--- src/rtl/pipeline_hazard_ctrl_pkg.sv ---
// Shared types for the pipeline hazard controller: controller state
// encoding, PC source codes, forwarding source codes and a saturating
// increment helper used by the performance counters.
package pipeline_hazard_ctrl_pkg;

    typedef enum logic [1:0] {
        RUN   = 2'd0,
        MWAIT = 2'd1,
        HALT  = 2'd2
    } ctrl_state_e;

    typedef enum logic [1:0] {
        PC_SEQ    = 2'b00,
        PC_JUMP   = 2'b01,
        PC_BRANCH = 2'b10
    } pc_src_e;

    typedef enum logic [1:0] {
        FWD_RF  = 2'b00,
        FWD_EX  = 2'b01,
        FWD_MEM = 2'b10,
        FWD_WB  = 2'b11
    } fwd_sel_e;

    localparam logic [15:0] CNT_MAX = 16'hFFFF;

    // Counters stick at all-ones instead of wrapping back to zero.
    function automatic logic [15:0] satInc(input logic [15:0] value, input logic enable);
        if (enable && (value != CNT_MAX)) begin
            return value + 16'd1;
        end
        return value;
    endfunction

endpackage

--- src/rtl/pipeline_hazard_ctrl_hazard_fwd_unit.sv ---
// Purely combinational operand forwarding selection and load-use
// detection for the instruction currently sitting in ID.
module hazard_fwd_unit
    import pipeline_hazard_ctrl_pkg::*;
(
    input  logic [2:0] i_idRs1,
    input  logic [2:0] i_idRs2,
    input  logic       i_idUseRs1,
    input  logic       i_idUseRs2,
    input  logic [2:0] i_exRd,
    input  logic [2:0] i_memRd,
    input  logic [2:0] i_wbRd,
    input  logic       i_exRegWr,
    input  logic       i_memRegWr,
    input  logic       i_wbRegWr,
    input  logic       i_exMemRd,
    output logic [1:0] o_fwdA,
    output logic [1:0] o_fwdB,
    output logic       o_loadUse
);

    // R0 is hardwired zero, so a stage writing R0 is never a producer.
    // A load in EX has no data yet, so it is excluded as an EX source.
    logic w_exProducer;
    logic w_memProducer;
    logic w_wbProducer;
    logic w_exLoadProducer;

    fwd_sel_e w_fwdA;
    fwd_sel_e w_fwdB;

    assign w_exProducer     = i_exRegWr  & ~i_exMemRd & (i_exRd  != 3'd0);
    assign w_memProducer    = i_memRegWr & (i_memRd != 3'd0);
    assign w_wbProducer     = i_wbRegWr  & (i_wbRd  != 3'd0);
    assign w_exLoadProducer = i_exRegWr  &  i_exMemRd & (i_exRd  != 3'd0);

    // Operand A source: youngest matching producer wins (EX, then MEM, then WB).
    always_comb begin
        w_fwdA = FWD_RF;
        if (i_idUseRs1) begin
            if (w_exProducer && (i_exRd == i_idRs1)) begin
                w_fwdA = FWD_EX;
            end else if (w_memProducer && (i_memRd == i_idRs1)) begin
                w_fwdA = FWD_MEM;
            end else if (w_wbProducer && (i_wbRd == i_idRs1)) begin
                w_fwdA = FWD_WB;
            end
        end
    end

    // Operand B source: same priority as operand A, keyed on rs2.
    always_comb begin
        w_fwdB = FWD_RF;
        if (i_idUseRs2) begin
            if (w_exProducer && (i_exRd == i_idRs2)) begin
                w_fwdB = FWD_EX;
            end else if (w_memProducer && (i_memRd == i_idRs2)) begin
                w_fwdB = FWD_MEM;
            end else if (w_wbProducer && (i_wbRd == i_idRs2)) begin
                w_fwdB = FWD_WB;
            end
        end
    end

    // A load in EX feeding a source that ID actually reads needs one bubble.
    always_comb begin
        o_loadUse = w_exLoadProducer &
                    ((i_idUseRs1 & (i_exRd == i_idRs1)) |
                     (i_idUseRs2 & (i_exRd == i_idRs2)));
    end

    assign o_fwdA = w_fwdA;
    assign o_fwdB = w_fwdB;

endmodule

--- src/rtl/pipeline_hazard_ctrl.sv ---
// Pipeline hazard controller: memory-wait/timeout FSM, flush/stall/jump
// priority resolution, operand forwarding and saturating stall/flush
// performance counters.
module pipeline_hazard_ctrl
    import pipeline_hazard_ctrl_pkg::*;
#(
    parameter logic [7:0] MEM_TIMEOUT = 8'd200
)
(
    input  logic        clk,
    input  logic        rst_n,
    input  logic [2:0]  id_rs1,
    input  logic [2:0]  id_rs2,
    input  logic        id_use_rs1,
    input  logic        id_use_rs2,
    input  logic        id_jump,
    input  logic [2:0]  ex_rd,
    input  logic [2:0]  mem_rd,
    input  logic [2:0]  wb_rd,
    input  logic        ex_regwr,
    input  logic        mem_regwr,
    input  logic        wb_regwr,
    input  logic        ex_memrd,
    input  logic        ex_branch_taken,
    input  logic        mem_req,
    input  logic        mem_ready,
    output logic        pc_hold,
    output logic        ifid_hold,
    output logic        idex_bubble,
    output logic        kill_if,
    output logic        kill_id,
    output logic        freeze_all,
    output logic [1:0]  pc_src,
    output logic [1:0]  fwd_a,
    output logic [1:0]  fwd_b,
    output logic        mem_err,
    output logic [15:0] stall_cnt,
    output logic [15:0] flush_cnt
);

    ctrl_state_e r_state;
    logic [7:0]  r_waitCnt;
    logic        r_memErr;
    logic [15:0] r_stallCnt;
    logic [15:0] r_flushCnt;

    logic        w_loadUse;
    logic        w_freeze;
    logic        w_pcHold;
    logic        w_ifidHold;
    logic        w_bubble;
    logic        w_killIf;
    logic        w_killId;
    pc_src_e     w_pcSrc;

    hazard_fwd_unit u_hazardFwd (
        .i_idRs1    (id_rs1),
        .i_idRs2    (id_rs2),
        .i_idUseRs1 (id_use_rs1),
        .i_idUseRs2 (id_use_rs2),
        .i_exRd     (ex_rd),
        .i_memRd    (mem_rd),
        .i_wbRd     (wb_rd),
        .i_exRegWr  (ex_regwr),
        .i_memRegWr (mem_regwr),
        .i_wbRegWr  (wb_regwr),
        .i_exMemRd  (ex_memrd),
        .o_fwdA     (fwd_a),
        .o_fwdB     (fwd_b),
        .o_loadUse  (w_loadUse)
    );

    // Freeze starts in the very cycle a request misses, so RUN looks at the inputs too.
    always_comb begin
        w_freeze = 1'b0;
        case (r_state)
            RUN:     w_freeze = mem_req & ~mem_ready;
            MWAIT:   w_freeze = ~mem_ready;
            HALT:    w_freeze = 1'b1;
            default: w_freeze = 1'b0;
        endcase
    end

    // Resolve competing hazards: freeze beats branch beats load-use beats jump.
    always_comb begin
        w_pcHold   = 1'b0;
        w_ifidHold = 1'b0;
        w_bubble   = 1'b0;
        w_killIf   = 1'b0;
        w_killId   = 1'b0;
        w_pcSrc    = PC_SEQ;
        if (w_freeze) begin
            w_pcHold   = 1'b1;
            w_ifidHold = 1'b1;
        end else if (ex_branch_taken) begin
            w_pcSrc  = PC_BRANCH;
            w_killIf = 1'b1;
            w_killId = 1'b1;
        end else if (w_loadUse) begin
            w_pcHold   = 1'b1;
            w_ifidHold = 1'b1;
            w_bubble   = 1'b1;
        end else if (id_jump) begin
            w_pcSrc  = PC_JUMP;
            w_killIf = 1'b1;
        end
    end

    // Memory access FSM: wait out slow accesses, give up into HALT after the timeout.
    always_ff @(posedge clk or negedge rst_n) begin
        if (!rst_n) begin
            r_state   <= RUN;
            r_waitCnt <= 8'd0;
            r_memErr  <= 1'b0;
        end else begin
            case (r_state)
                RUN: begin
                    if (mem_req && !mem_ready) begin
                        r_state   <= MWAIT;
                        r_waitCnt <= 8'd0;
                    end
                end
                MWAIT: begin
                    if (mem_ready) begin
                        r_state <= RUN;
                    end else if ((r_waitCnt + 8'd1) == MEM_TIMEOUT) begin
                        r_state  <= HALT;
                        r_memErr <= 1'b1;
                    end else begin
                        r_waitCnt <= r_waitCnt + 8'd1;
                    end
                end
                HALT: begin
                    r_state <= HALT;
                end
                default: begin
                    r_state <= RUN;
                end
            endcase
        end
    end

    // Performance counters: cycles spent holding the PC and cycles killing IF.
    always_ff @(posedge clk or negedge rst_n) begin
        if (!rst_n) begin
            r_stallCnt <= 16'd0;
            r_flushCnt <= 16'd0;
        end else begin
            r_stallCnt <= satInc(r_stallCnt, w_pcHold);
            r_flushCnt <= satInc(r_flushCnt, w_killIf);
        end
    end

    assign freeze_all  = w_freeze;
    assign pc_hold     = w_pcHold;
    assign ifid_hold   = w_ifidHold;
    assign idex_bubble = w_bubble;
    assign kill_if     = w_killIf;
    assign kill_id     = w_killId;
    assign pc_src      = w_pcSrc;
    assign mem_err     = r_memErr;
    assign stall_cnt   = r_stallCnt;
    assign flush_cnt   = r_flushCnt;

endmodule

--- config.mk ---
export PLATFORM = ihp-sg13g2
export DESIGN_NAME = pipeline_hazard_ctrl
export DESIGN_NICKNAME = d
export VERILOG_FILES = /design/src/rtl/pipeline_hazard_ctrl_pkg.sv /design/src/rtl/pipeline_hazard_ctrl_hazard_fwd_unit.sv /design/src/rtl/pipeline_hazard_ctrl.sv
export SDC_FILE = /design/constraint.sdc
export NUM_CORES = 1
export LEC_CHECK = 0
export BUFFER_PORTS_ARGS = -buffer_cell sg13g2_buf_2
export CELL_PAD_IN_SITES_DETAIL_PLACEMENT = 1
export CELL_PAD_IN_SITES_GLOBAL_PLACEMENT = 1
export CORE_ASPECT_RATIO = 0.8
export CORE_MARGIN = 20
export CORE_UTILIZATION = 42
export DETAILED_ROUTE_END_ITERATION = 12
export PLACE_DENSITY = 0.79
export REMOVE_ABC_BUFFERS = 1
export SETUP_SLACK_MARGIN = 0.5
export SYNTH_ARGS = -nofsm -noshare
export SYNTH_HDL_FRONTEND = slang
export SYNTH_SLANG_ARGS = --single-unit
--- constraint.sdc ---
create_clock -name clk -period 1.6 [get_ports clk]
set_clock_uncertainty 0.05 [all_clocks]
set_input_delay 0.16 -clock clk [delete_from_list [all_inputs] [get_ports clk]]
set_output_delay 0.16 -clock clk [all_outputs]
set_load 0.01 [all_outputs]
==> out/results.ini, run 1 <==
[timing]
drv_slew = 0
maxSlewHeadroom_pct = 90.7
hold_violations = 0
worstMarginPinSlew_ps = 234
drv_fanout = 0
fmax_mhz = 746
whs_ps = 112
min_period_over_period_pct = 83.7
fin_crit_ps = 1340
grt_setup_unrepaired = yes
final.setup.tns_ps = 0
setup_viol = 0

[cts]
clk_latency_ps = 230
cts_root_buffer = buf_4
cts_sinks = 43
htreeDepth = 3
cts_buffers = 9
tritoncts = built
clockBufferDepth = 2
clk_pin_slew_ps = 50

[critical_path]
crit_type = flip-flop to flip-flop
worstPathMaxFanout = 4
endpoint_kind = flip-flop
cp.required_ps = 1660
worstPathArrival_ps = 1400
worst_setup_path_start_kind = flip-flop

[power]
cellLeakagePower_nw = 235
power_mw = 3.09
vdd_drop_max_mv = 5.73
p_per_area_nw_per_um2 = 501

[die]
io-pin-count = 72
start_util_pct = 44.2
placeableCoreArea_um2 = 9890
die_h_um = 131
die_x_um = 154
dieArea_um2 = 20200
num_tap_cells = 0
num_rows = 23

[finish]
nets = 445
seq_area_um2 = 2140
multiInputGateArea_um2 = 2320
fin_cells = 421
drive_gt1_share_pct = 38.7
design_area_um2 = 6180
n_antenna_cell = 0
fill_cells = 635
area_growth_pct = 41.2

[grt]
overflow = 0
grt_max_degree = 9
track_usage_pct = 7.47
grt_pass1_wl_mm = 17.0
first_global_vias = 2445
antenna_found_initial = 0

[drt]
dr.first_iter.drc_count = 113
ant_nets = 0
num_vias = 2411
dr.pass1.iters = 4
drt-total-wl_mm = 11.8
drc_errors = 0
vias_per_cell = 5.73
wire_per_inst_um = 28.0

[place]
gp_congestion = 0.511
portBuffers = 71
placedCellCount = 346
postPlaceCellArea_um2 = 5070
dpl.hpwl_mm = 7.69

[yosys]
yosys_warnings = 1
synth.avg_cell_area_um2 = 16.4
ys_ff_latch = 43
yosysSeqAreaShare_pct = 48.2
synth_area_um2 = 4370
syn-instance-count = 267
synth.distinct_cells = 29

[job]
maxCapViolCount = 0

[worst_hold_path]
hold_class = input port to asynchronous set/reset pin

[outcome]
run_status = complete, no violations

[sequential cells by signal (all words and copies together) (netlist names)]
name / flops
flush_cnt: 16
stall_cnt: 16
r_waitCnt: 8
r_state: 2
mem_err: 1
[worst max-delay path, stage by stage, from the launching register on]
cell      delay, ps
dfrbpq_2        200
nand4_1         160
nor4_2          210
nand3_1         140
nand3b_1        110
buf_1           110
buf_8            80
nor2_2           30
xnor2_1         110
[synthesized netlist by cell type]
cell / n / area, µm²
and2_1: 7 / 63.5
nor2b_2: 1 / 12.7
nor2b_1: 3 / 27.2
nor4_2: 2 / 43.5
nand3_1: 19 / 172
nor3_1: 11 / 99.8
or2_1: 8 / 72.6
mux2_1: 1 / 18.1
nand2b_1: 4 / 36.3
buf_1: 4 / 29.0
a21oi_1: 16 / 145
and3_1: 5 / 63.5
a22oi_1: 4 / 43.4
o21ai_1: 5 / 45.4
dfrbpq_1: 43 / 2110
inv_1: 18 / 98.0
and3_2: 1 / 12.7
nor4_1: 1 / 10.9
xor2_1: 17 / 247
nor2_1: 22 / 160
nand4_1: 8 / 87.1
nand3b_1: 1 / 12.7
nand2_1: 24 / 174
buf_2: 1 / 9.07
buf_4: 1 / 14.5
xnor2_1: 27 / 392
and4_1: 7 / 102
or3_1: 5 / 63.5
a21o_1: 1 / 12.7
[routing by layer]
| metal | vias to the layer above | GRT usage, % | part of all wire [%] | wire length, µm |
|---|---|---|---|---|
| Metal5 | - | 0 | 0 | 0 |
| Metal4 | 0 | 0 | 1.4 | 168 |
| Metal3 | 30 | 9.97 | 36 | 4270 |
| Metal2 | 1134 | 21.3 | 62 | 7340 |
| Metal1 | 1247 | - | - | - |
[per-stage QoR]
stage	setup WS (ps)	util, %
after detailed placement	20.7	51.2
after CTS	363	59.0
final	260	62.5
after global placement	112	51.2
after global routing	162	62.5
after floorplan	224	-
[area by class of cell]
| class | instances | area share [%] |
|---|---|---|
| Timing Repair Buffer | 146 | 23.6 |
| Multi-Input combinational cell | 200 | 37.5 |
| Inverter | 18 | 1.62 |
| Clock inverter | 5 | 0.441 |
| Clock buffer | 9 | 2.11 |
| Sequential cell | 43 | 34.7 |
[kinds of logic after synthesis]
| group | Yosys count | share of synthesized area [%] |
|---|---|---|
| buf+inv | 24 | 3.44 |
| simple gates | 129 | 27.7 |
| flops | 43 | 48.2 |
| compound gates | 26 | 5.64 |
| xor+xnor | 44 | 14.6 |
| mux | 1 | 0.415 |
[cells in the final DEF (no fill, tap or decap), types with 6 or more instances in the layout]
cell      instances
or2_1             7
buf_8             9
nor2_2           12
and2_1            6
nand4_1           8
nand3_1          19
and4_1            6
xnor2_1          27
buf_2            73
xor2_1           17
inv_1            22
buf_4            10
nor2_1           10
a21oi_1           8
nand2_1          14
dfrbpq_1         22
buf_1            60
nand2_2          10
dfrbpq_2         21
nor3_2            8
a21oi_2           8
[power breakdown]
part	total (mW)	switching, mW	internal (mW)
clock	0.472	0.255	0.216
sequential	1.85	0.0931	1.76
combinational	0.772	0.402	0.369
[final timing paths]
path                               startpoint            to  slack (ps)  cells after the start
worst max-delay path            flush_cnt[13]  flush_cnt[5]         260                      8
worst min-delay path                    rst_n  stall_cnt[6]         110                      1
worst max register to register  flush_cnt[13]  flush_cnt[5]         260                      8
worst min register to register   flush_cnt[6]  flush_cnt[6]         230                      1
max in group asynchronous               rst_n  flush_cnt[9]         980                      3
min in group clk                      mem_req  r_waitCnt[7]         210                      3
[what timing repair did]
item	4_1_cts	5_1_grt
resized for setup	68	31
setup endpoints to repair	48	49
setup buffers	43	18
hold buffers	0	0
pin swaps	47	37
Power figures use the tool's default switching activity.
==> inputs of run 2 (changes only) <==
--- a/config.mk
+++ b/config.mk
@@ -5,6 +5,7 @@
 export SDC_FILE = /design/constraint.sdc
 export NUM_CORES = 1
 export LEC_CHECK = 0
+export ABC_AREA = 1
 export BUFFER_PORTS_ARGS = -buffer_cell sg13g2_buf_2
 export CELL_PAD_IN_SITES_DETAIL_PLACEMENT = 1
 export CELL_PAD_IN_SITES_GLOBAL_PLACEMENT = 1
==> constraint.sdc (replaced) <==
create_clock -name clk -period 1.32 [get_ports clk]
set_clock_uncertainty 0.05 [all_clocks]
set_input_delay 0.132 -clock clk [delete_from_list [all_inputs] [get_ports clk]]
set_output_delay 0.132 -clock clk [all_outputs]
set_load 0.01 [all_outputs]
==> out/results.ini, run 2 <==
[yosys]
synthXorXnorAreaFrac_pct = 12.4  ; -2.2 points
yosys-top-cells-count = nand2_1, dfrbpq_1, nand3_1, inv_1, nand2_2
yosys-top-cells-area = dfrbpq_1, nand2_1, xor2_1
muxShareOfSynthArea_pct = 0  ; -0.41 points
synth_area_um2 = 4800  ; +9.7%
ys_ff_latch = 43  ; unchanged
synth.avg_cell_area_um2 = 14.8  ; -9.6%
synth-main-ff-cell = dfrbpq_1
synth.top_cell.area_share_pct = 43.9  ; -4.3 points
synthSimpleGateAreaFrac_pct = 35.2  ; +7.4 points
synth.largest_area_cell = dfrbpq_1
synth.distinct_cells = 27  ; -6.9%
yosysMostFrequentCell = nand2_1
yosys_warnings = 1  ; unchanged
synth_comb_area_leader = simple AND/OR/NAND/NOR gates
synth_compound_area_share_pct = 2.95  ; -2.7 points
yosysSeqAreaShare_pct = 43.9  ; -4.3 points
syn-instance-count = 324  ; +21%

[die]
start_util_pct = 44.5  ; +0.23 points
io-pin-count = 72  ; unchanged
num_rows = 24  ; +4.3%
die_x_um = 160  ; +3.5%
die_h_um = 136  ; +3.3%

[outcome]
failed_stage = global routing
run_status = aborted with a tool error
error = [ERROR DPL-0033] detailed placement checks failed during check placement.

[place]
postPlaceCellArea_um2 = 6170  ; +22%
dpl.hpwl_mm = 9.53  ; +24%
dp_slack_ps = -371  ; -391 ps
portBuffers = 71  ; unchanged
gp_congestion = 0.521  ; +1.9%

[cts]
cts_buffers = 9  ; unchanged
postCtsHoldBufs = 0  ; unchanged
cts_root_buffer = buf_4
clockBufferDepth = 2  ; unchanged
cts_sinks = 43  ; unchanged
htreeDepth = 3  ; unchanged

[grt]
antenna_found_initial = 0
grt_max_degree = 9

[timing]
worstEpCategory = sequential cell input
crit_endpoint = flush_cnt[15]$_DFFE_PN0P_/D

## run 2: changes by cell type after synthesis, sizes merged, moves of 4 or more
cell	before	now
and4	7	0
inv	18	28
and3	6	1
and2	7	1
a21oi	16	7
a22oi	4	0
xor2	17	22
nor3	11	15
or2	8	0
nand3	19	33
xnor2	27	19
nand2	24	81
nor2b	4	14
## run 2: kinds of logic after synthesis
logic type,after synthesis
AOI/OAI and AO/OA,15
xor gates and xnor gates,41
buffers and inverters,37
DFF,43
and+or+nand+nor,188
## run 2: metrics by stage
step / utilization (%) / instances / TNS [ps] / hold slack, ps
detailed placement: 57.1 / 484 / -10230 / 233
global placement: 57.1 / 484 / -7820 / 233
CTS: 71.5 / 613 / -6940 / 52.0
floorplan: - / 315 / -19540 / 179
## run 2: repair_timing
action	4_1_cts
endpoints found under the setup margin	71
setup buffers	115
pin swaps	41
gates resized for setup	103
hold endpoints to repair	0
==> inputs of run 3 (changes only) <==
--- a/config.mk
+++ b/config.mk
@@ -7,15 +7,11 @@
 export LEC_CHECK = 0
 export ABC_AREA = 1
 export BUFFER_PORTS_ARGS = -buffer_cell sg13g2_buf_2
-export CELL_PAD_IN_SITES_DETAIL_PLACEMENT = 1
-export CELL_PAD_IN_SITES_GLOBAL_PLACEMENT = 1
-export CORE_ASPECT_RATIO = 0.8
 export CORE_MARGIN = 20
-export CORE_UTILIZATION = 42
+export CORE_UTILIZATION = 40
 export DETAILED_ROUTE_END_ITERATION = 12
-export PLACE_DENSITY = 0.79
+export PLACE_DENSITY_LB_ADDON = 0.15
 export REMOVE_ABC_BUFFERS = 1
-export SETUP_SLACK_MARGIN = 0.5
 export SYNTH_ARGS = -nofsm -noshare
 export SYNTH_HDL_FRONTEND = slang
 export SYNTH_SLANG_ARGS = --single-unit
==> out/results.ini, run 3 <==
[outcome]
run_status = finished, violations left
violations = setup timing

[die]
placeableCoreArea_um2 = 11500
start_util_pct = 41.6  ; -2.8 points
io-pin-count = 72  ; unchanged
dieArea_um2 = 22400
num_rows = 28  ; +17%
num_tap_cells = 0
die_h_um = 150  ; +10%
die_x_um = 150  ; -6.3%

[critical_path]
r2r-end = flush_cnt[4]
worstPathArrival_ps = 1610
reg2reg_slack_ps = -220
endpoint_kind = flip-flop
worst_setup_path_start_kind = flip-flop
worstReg2RegStart = flush_cnt[1]
cp.required_ps = 1390
reg2regPathDepth = 18
crit_type = flip-flop to flip-flop
worstPathMaxFanout = 2

[power]
sequentialPowerShare_pct = 52.9
p_comb_share_pct = 32.8
switchingPower_mw = 1.04
power_mw = 4.04
cellLeakagePower_nw = 330
swShare_pct = 25.7
p_per_area_nw_per_um2 = 580
power_frac_clock_pct = 14.4
p_int_mw = 3.00
vdd_drop_max_mv = 11.3

[place]
postPlaceCellArea_um2 = 6060  ; -1.8%
portBuffers = 71  ; unchanged
dpl.hpwl_mm = 7.72  ; -19%
gp_congestion = 0.582  ; +12%
placedCellCount = 470  ; -2.9%

[timing]
hold_violations = 0
fin_crit_ps = 1540
fmax_mhz = 650
drv_fanout = 0
worstMarginPinSlew_ps = 188
min_period_over_period_pct = 117
setup_viol = 32
maxSlewHeadroom_pct = 92.5
drv_slew = 0
setup_ws_ps = -218
grt_setup_unrepaired = yes

[job]
maxCapViolCount = 0

[drt]
vias_per_cell = 5.09
dr.first_iter.drc_count = 133
ant_nets = 0
num_vias = 2707
drc_errors = 0
wire_per_inst_um = 20.5
drt-total-wl_mm = 10.9
dr.pass1.iters = 4

[finish]
drive_gt1_share_pct = 37.0
fill_cells = 637
final_common_cell = buf_1
seq_area_um2 = 2120
multiInputGateArea_um2 = 2590
layout_common_cells = buf_1, buf_2, nand2_2
nets = 556
final_core_util_pct = 60.4
fin_cells = 532
n_antenna_cell = 0
design_area_um2 = 6960
area_growth_pct = 45.0

[yosys]
synth_compound_area_share_pct = 2.95  ; unchanged
muxShareOfSynthArea_pct = 0  ; unchanged
synth_comb_area_leader = simple AND/OR/NAND/NOR gates
synth.distinct_cells = 27  ; unchanged
yosys-top-cells-count = nand2_1, dfrbpq_1, nand3_1, inv_1, nand2_2
yosysSeqAreaShare_pct = 43.9  ; unchanged
synthXorXnorAreaFrac_pct = 12.4  ; unchanged
yosys_warnings = 1  ; unchanged
synth_area_um2 = 4800  ; unchanged
ys_ff_latch = 43  ; unchanged
syn-instance-count = 324  ; unchanged
yosys-top-cells-area = dfrbpq_1, nand2_1, xor2_1
synthSimpleGateAreaFrac_pct = 35.2  ; unchanged
synth.largest_area_cell = dfrbpq_1
synth-main-ff-cell = dfrbpq_1
synth.top_cell.area_share_pct = 43.9  ; unchanged
synth.avg_cell_area_um2 = 14.8  ; unchanged
yosysMostFrequentCell = nand2_1

[worst_hold_path]
hold_class = input port to flip-flop
hold_path_end = r_state[1]
hold_depth = 3
min-delay-start = mem_req

[grt]
overflow = 0
antenna_found_initial = 0
grt_max_degree = 9
track_usage_pct = 6.80
first_global_vias = 2870
grt_pass1_wl_mm = 17.2

[cts]
clockBufferDepth = 2  ; unchanged
tritoncts = built
clk_latency_ps = 230
htreeDepth = 3  ; unchanged
clk_pin_slew_ps = 50
cts_sinks = 43  ; unchanged
cts_root_buffer = buf_4
cts_buffers = 9  ; unchanged

run 3: cell counts after synthesis:
No cell type changed its count.
run 3: area by class of cell:
type	instances	area share (%)
Clock buffer	9	1.88
Clock inverter	5	0.391
Inverter	28	2.50
Multi-Input combinational cell	244	37.2
Sequential cell	43	30.4
Timing Repair Buffer	203	27.6
run 3: power groups by stage:
stage          logic, mW  registers, mW  clock network (mW)
2_1_floorplan      0.438           2.20                   0
3_3_place_gp        1.04           2.13                   0
3_5_place_dp        1.05           2.13                   0
4_1_cts             1.24           2.11               0.605
5_1_grt             1.44           2.15               0.650
6_report            1.32           2.13               0.581
run 3: stage by stage:
step	setup WS, ps	hold slack [ps]	TNS [ps]
global route	-366	48.7	-11150
floorplan	-742	179	-19540
finish	-218	69.4	-5310
global placement	-230	232	-5200
detailed placement	-242	232	-5770
CTS	-216	42.2	-5580
run 3: worst max-delay path by stage:
stage | from | to | slack, ps | depth (start not counted)
2_1_floorplan | stall_cnt[0] | stall_cnt[0] | -740 | 10
3_3_place_gp | flush_cnt[0] | flush_cnt[6] | -230 | 14
3_5_place_dp | flush_cnt[0] | flush_cnt[5] | -240 | 14
4_1_cts | flush_cnt[1] | flush_cnt[13] | -220 | 15
5_1_grt | stall_cnt[2] | stall_cnt[7] | -370 | 11
6_report | flush_cnt[1] | flush_cnt[4] | -220 | 18
run 3: routing by layer:
metal	global-route usage, %	wire [µm]	vias up
Metal1	-	-	1493
Metal2	17.0	5990	1179
Metal3	10.9	4680	33
Metal4	0.0839	210	2
Metal5	0	4	-
run 3: critical path, cell delays in order, from the launching register on:
cell and delay, ps:
dfrbpq_2 190, nand2_2 50, nor2b_2 70, nand2_2 60, buf_1 70, buf_1 60
buf_1 60, buf_1 70, buf_1 60, buf_1 70, buf_1 70, buf_1 60
buf_1 60, buf_1 60, buf_1 60, buf_2 70, xnor2_1 70, nand3_1 100
nand2_1 40
run 3: logic make-up after synthesis:
| family | Yosys count |
|---|---|
| xor+xnor | 41 |
| simple gates | 188 |
| buf+inv | 37 |
| compound gates | 15 |
| flops | 43 |
run 3: what timing repair did:
| action | CTS | global route |
|---|---|---|
| setup endpoints to repair | 37 | 47 |
| pin swaps | 27 | 27 |
| hold buffers | 0 | 0 |
| gates resized for setup | 43 | 42 |
| setup buffers | 49 | 11 |
| cloned | 0 | 0 |
==> inputs of run 4 (changes only) <==
--- a/config.mk
+++ b/config.mk
@@ -5,9 +5,7 @@
 export SDC_FILE = /design/constraint.sdc
 export NUM_CORES = 1
 export LEC_CHECK = 0
-export ABC_AREA = 1
 export BUFFER_PORTS_ARGS = -buffer_cell sg13g2_buf_2
-export CORE_MARGIN = 20
 export CORE_UTILIZATION = 40
 export DETAILED_ROUTE_END_ITERATION = 12
 export PLACE_DENSITY_LB_ADDON = 0.15
==> out/results.ini, run 4 (same netlist as run 1, synthesis figures left out) <==
[power]
sequentialPowerShare_pct = 61.8  ; +8.9 points
power_frac_clock_pct = 15.5  ; +1.1 points
switchingPower_mw = 0.783  ; -25%
cellLeakagePower_nw = 332  ; +0.49%
p_per_area_nw_per_um2 = 626  ; +8.0%
p_comb_share_pct = 22.7  ; -10 points
p_int_mw = 2.74  ; -8.5%
power_mw = 3.53  ; -13%
vdd_drop_max_mv = 6.99  ; -38%
swShare_pct = 22.2  ; -3.5 points

[place]
portBuffers = 71  ; unchanged
placedCellCount = 386  ; -18%
postPlaceCellArea_um2 = 5360  ; -11%
dpl.hpwl_mm = 7.06  ; -8.6%
gp_congestion = 0.555  ; -4.6%

[timing]
fin_crit_ps = 1290  ; -246 ps
whs_ps = 92.1  ; +22.7 ps
setup_viol = 0  ; -100%
fmax_mhz = 774  ; +19%
drv_fanout = 0  ; unchanged
hold_violations = 0  ; unchanged
grt_setup_unrepaired = yes
worstMarginPinSlew_ps = 238  ; +50.0 ps
min_period_over_period_pct = 97.9  ; -19 points
maxSlewHeadroom_pct = 90.5  ; -2.0 points
drv_slew = 0  ; unchanged

[critical_path]
worstReg2RegStart = flush_cnt[1]
worstPathMaxFanout = 3  ; +1
cp_slowest_stage_delay_ps = 200  ; about the same
crit_buf_inv = 2  ; -10
endpoint_kind = flip-flop
path_delay_family = simple AND/OR/NAND/NOR gates
reg2regPathDepth = 8  ; -10
worst_setup_path_start_kind = flip-flop
cpMaxStageDelayCell = nand4_1
worstPathArrival_ps = 1350  ; -260 ps
crit_chain = nand4_1 -> buf_2 -> or2_1 -> nor3_2 -> buf_1 -> nand2_1 -> nor2_1 -> xor2_1
r2r-end = flush_cnt[12]
reg2reg_slack_ps = 30  ; +250 ps
crit_type = flip-flop to flip-flop
cp.required_ps = 1380  ; about the same

[cts]
cts_sinks = 43  ; unchanged
htreeDepth = 3  ; unchanged
clk_latency_ps = 230  ; about the same
tritoncts = built
cts_buffers = 9  ; unchanged
clk_pin_slew_ps = 40  ; about the same
postCtsHoldBufs = 0  ; unchanged
cts_root_buffer = buf_4
clockBufferDepth = 2  ; unchanged

[worst_hold_path]
hold_class = input port to asynchronous set/reset pin

[drt]
drt-total-wl_mm = 8.61  ; -21%
dr.first_iter.drc_count = 82  ; -38%
ant_nets = 0  ; unchanged
num_vias = 2133  ; -21%
vias_per_cell = 5.27  ; +3.5%
dr.pass1.iters = 4  ; unchanged
wire_per_inst_um = 21.3  ; +3.8%
drc_errors = 0  ; unchanged

[grt]
grt_pass1_wl_mm = 13.8  ; -19%
grt_max_degree = 9  ; unchanged
track_usage_pct = 6.23  ; -0.57 points
overflow = 0  ; unchanged
first_global_vias = 2262  ; -21%
antenna_found_initial = 0  ; unchanged

[die]
dieArea_um2 = 19500  ; -13%
start_util_pct = 41.2  ; -0.48 points
placeableCoreArea_um2 = 10600  ; -7.8%
num_rows = 27  ; -3.6%
io-pin-count = 72  ; unchanged
num_tap_cells = 0  ; unchanged
die_x_um = 140  ; -6.7%
die_h_um = 140  ; -6.7%

[finish]
n_antenna_cell = 0  ; unchanged
fill_cells = 656  ; +3.0%
area_growth_pct = 28.7
drive_gt1_share_pct = 25.7  ; -11 points
layout_common_cells = buf_2, buf_1, dfrbpq_1
fin_cells = 405  ; -24%
final_common_cell = buf_2
design_area_um2 = 5630  ; -19%
nets = 429  ; -23%

[outcome]
run_status = complete, no violations

[job]
maxCapViolCount = 0  ; unchanged

run 4: changes by cell type in the layout (fill, tap and decap cells not counted), sizes merged, moves of 5 or more:
cell	change
xor2	-5
nor2b	-10
xnor2	+8
a21oi	+9
and4	+7
inv	-10
buf	-73
nand3	-14
nand2	-57
and2	+6
and3	+5
or2	+8
run 4: worst max-delay path by stage:
stage	slack (ps)	start	to	cells past startpoint
finish	30	flush_cnt[1]	flush_cnt[12]	8
CTS	6	r_state[0]	flush_cnt[10]	7
global route	-40	r_state[0]	flush_cnt[8]	7
detailed placement	-100	ex_rd[1]	stall_cnt[3]	8
global placement	-60	ex_rd[1]	stall_cnt[3]	8
floorplan	-30	ex_rd[1]	stall_cnt[12]	6
run 4: timing repair:
action,4_1_cts,5_1_grt
pin swaps,1,7
setup buffers,0,5
resized for setup,3,15
setup endpoints to repair,12,25
run 4: per-stage QoR:
step | utilization [%] | worst slack [ps] | setup TNS [ps]
6_report | 53.0 | 28.0 | 0
5_1_grt | 53.0 | -35.3 | -141
2_1_floorplan | - | -28.5 | -202
4_1_cts | 52.1 | 5.74 | 0
3_5_place_dp | 50.5 | -97.9 | -573
3_3_place_gp | 50.5 | -55.4 | -197
run 4: per-layer routing:
metal | track usage [%] | part of all wire [%] | up-vias | routed length (µm)
Metal1 | - | - | 1212 | -
Metal2 | 15.7 | 55 | 909 | 4750
Metal3 | 9.94 | 44 | 12 | 3800
Metal4 | 0 | 0.63 | 0 | 54
Metal5 | 0 | 0 | - | 0
run 4: power groups by stage:
stage / registers, mW / clock network, mW / logic, mW
2_1_floorplan: 2.29 / 0 / 0.279
3_3_place_gp: 2.20 / 0 / 0.778
3_5_place_dp: 2.20 / 0 / 0.789
4_1_cts: 2.18 / 0.560 / 0.795
5_1_grt: 2.20 / 0.623 / 0.895
6_report: 2.18 / 0.546 / 0.801
run 4: final cells by class:
type / instances / area, µm² / area share (%)
Clock buffer: 9 / 131 / 2.32
Timing Repair Buffer: 130 / 1090 / 19.4
Multi-Input combinational cell: 200 / 2170 / 38.6
Sequential cell: 43 / 2110 / 37.5
Clock inverter: 5 / 27.2 / 0.483
Inverter: 18 / 98.0 / 1.74
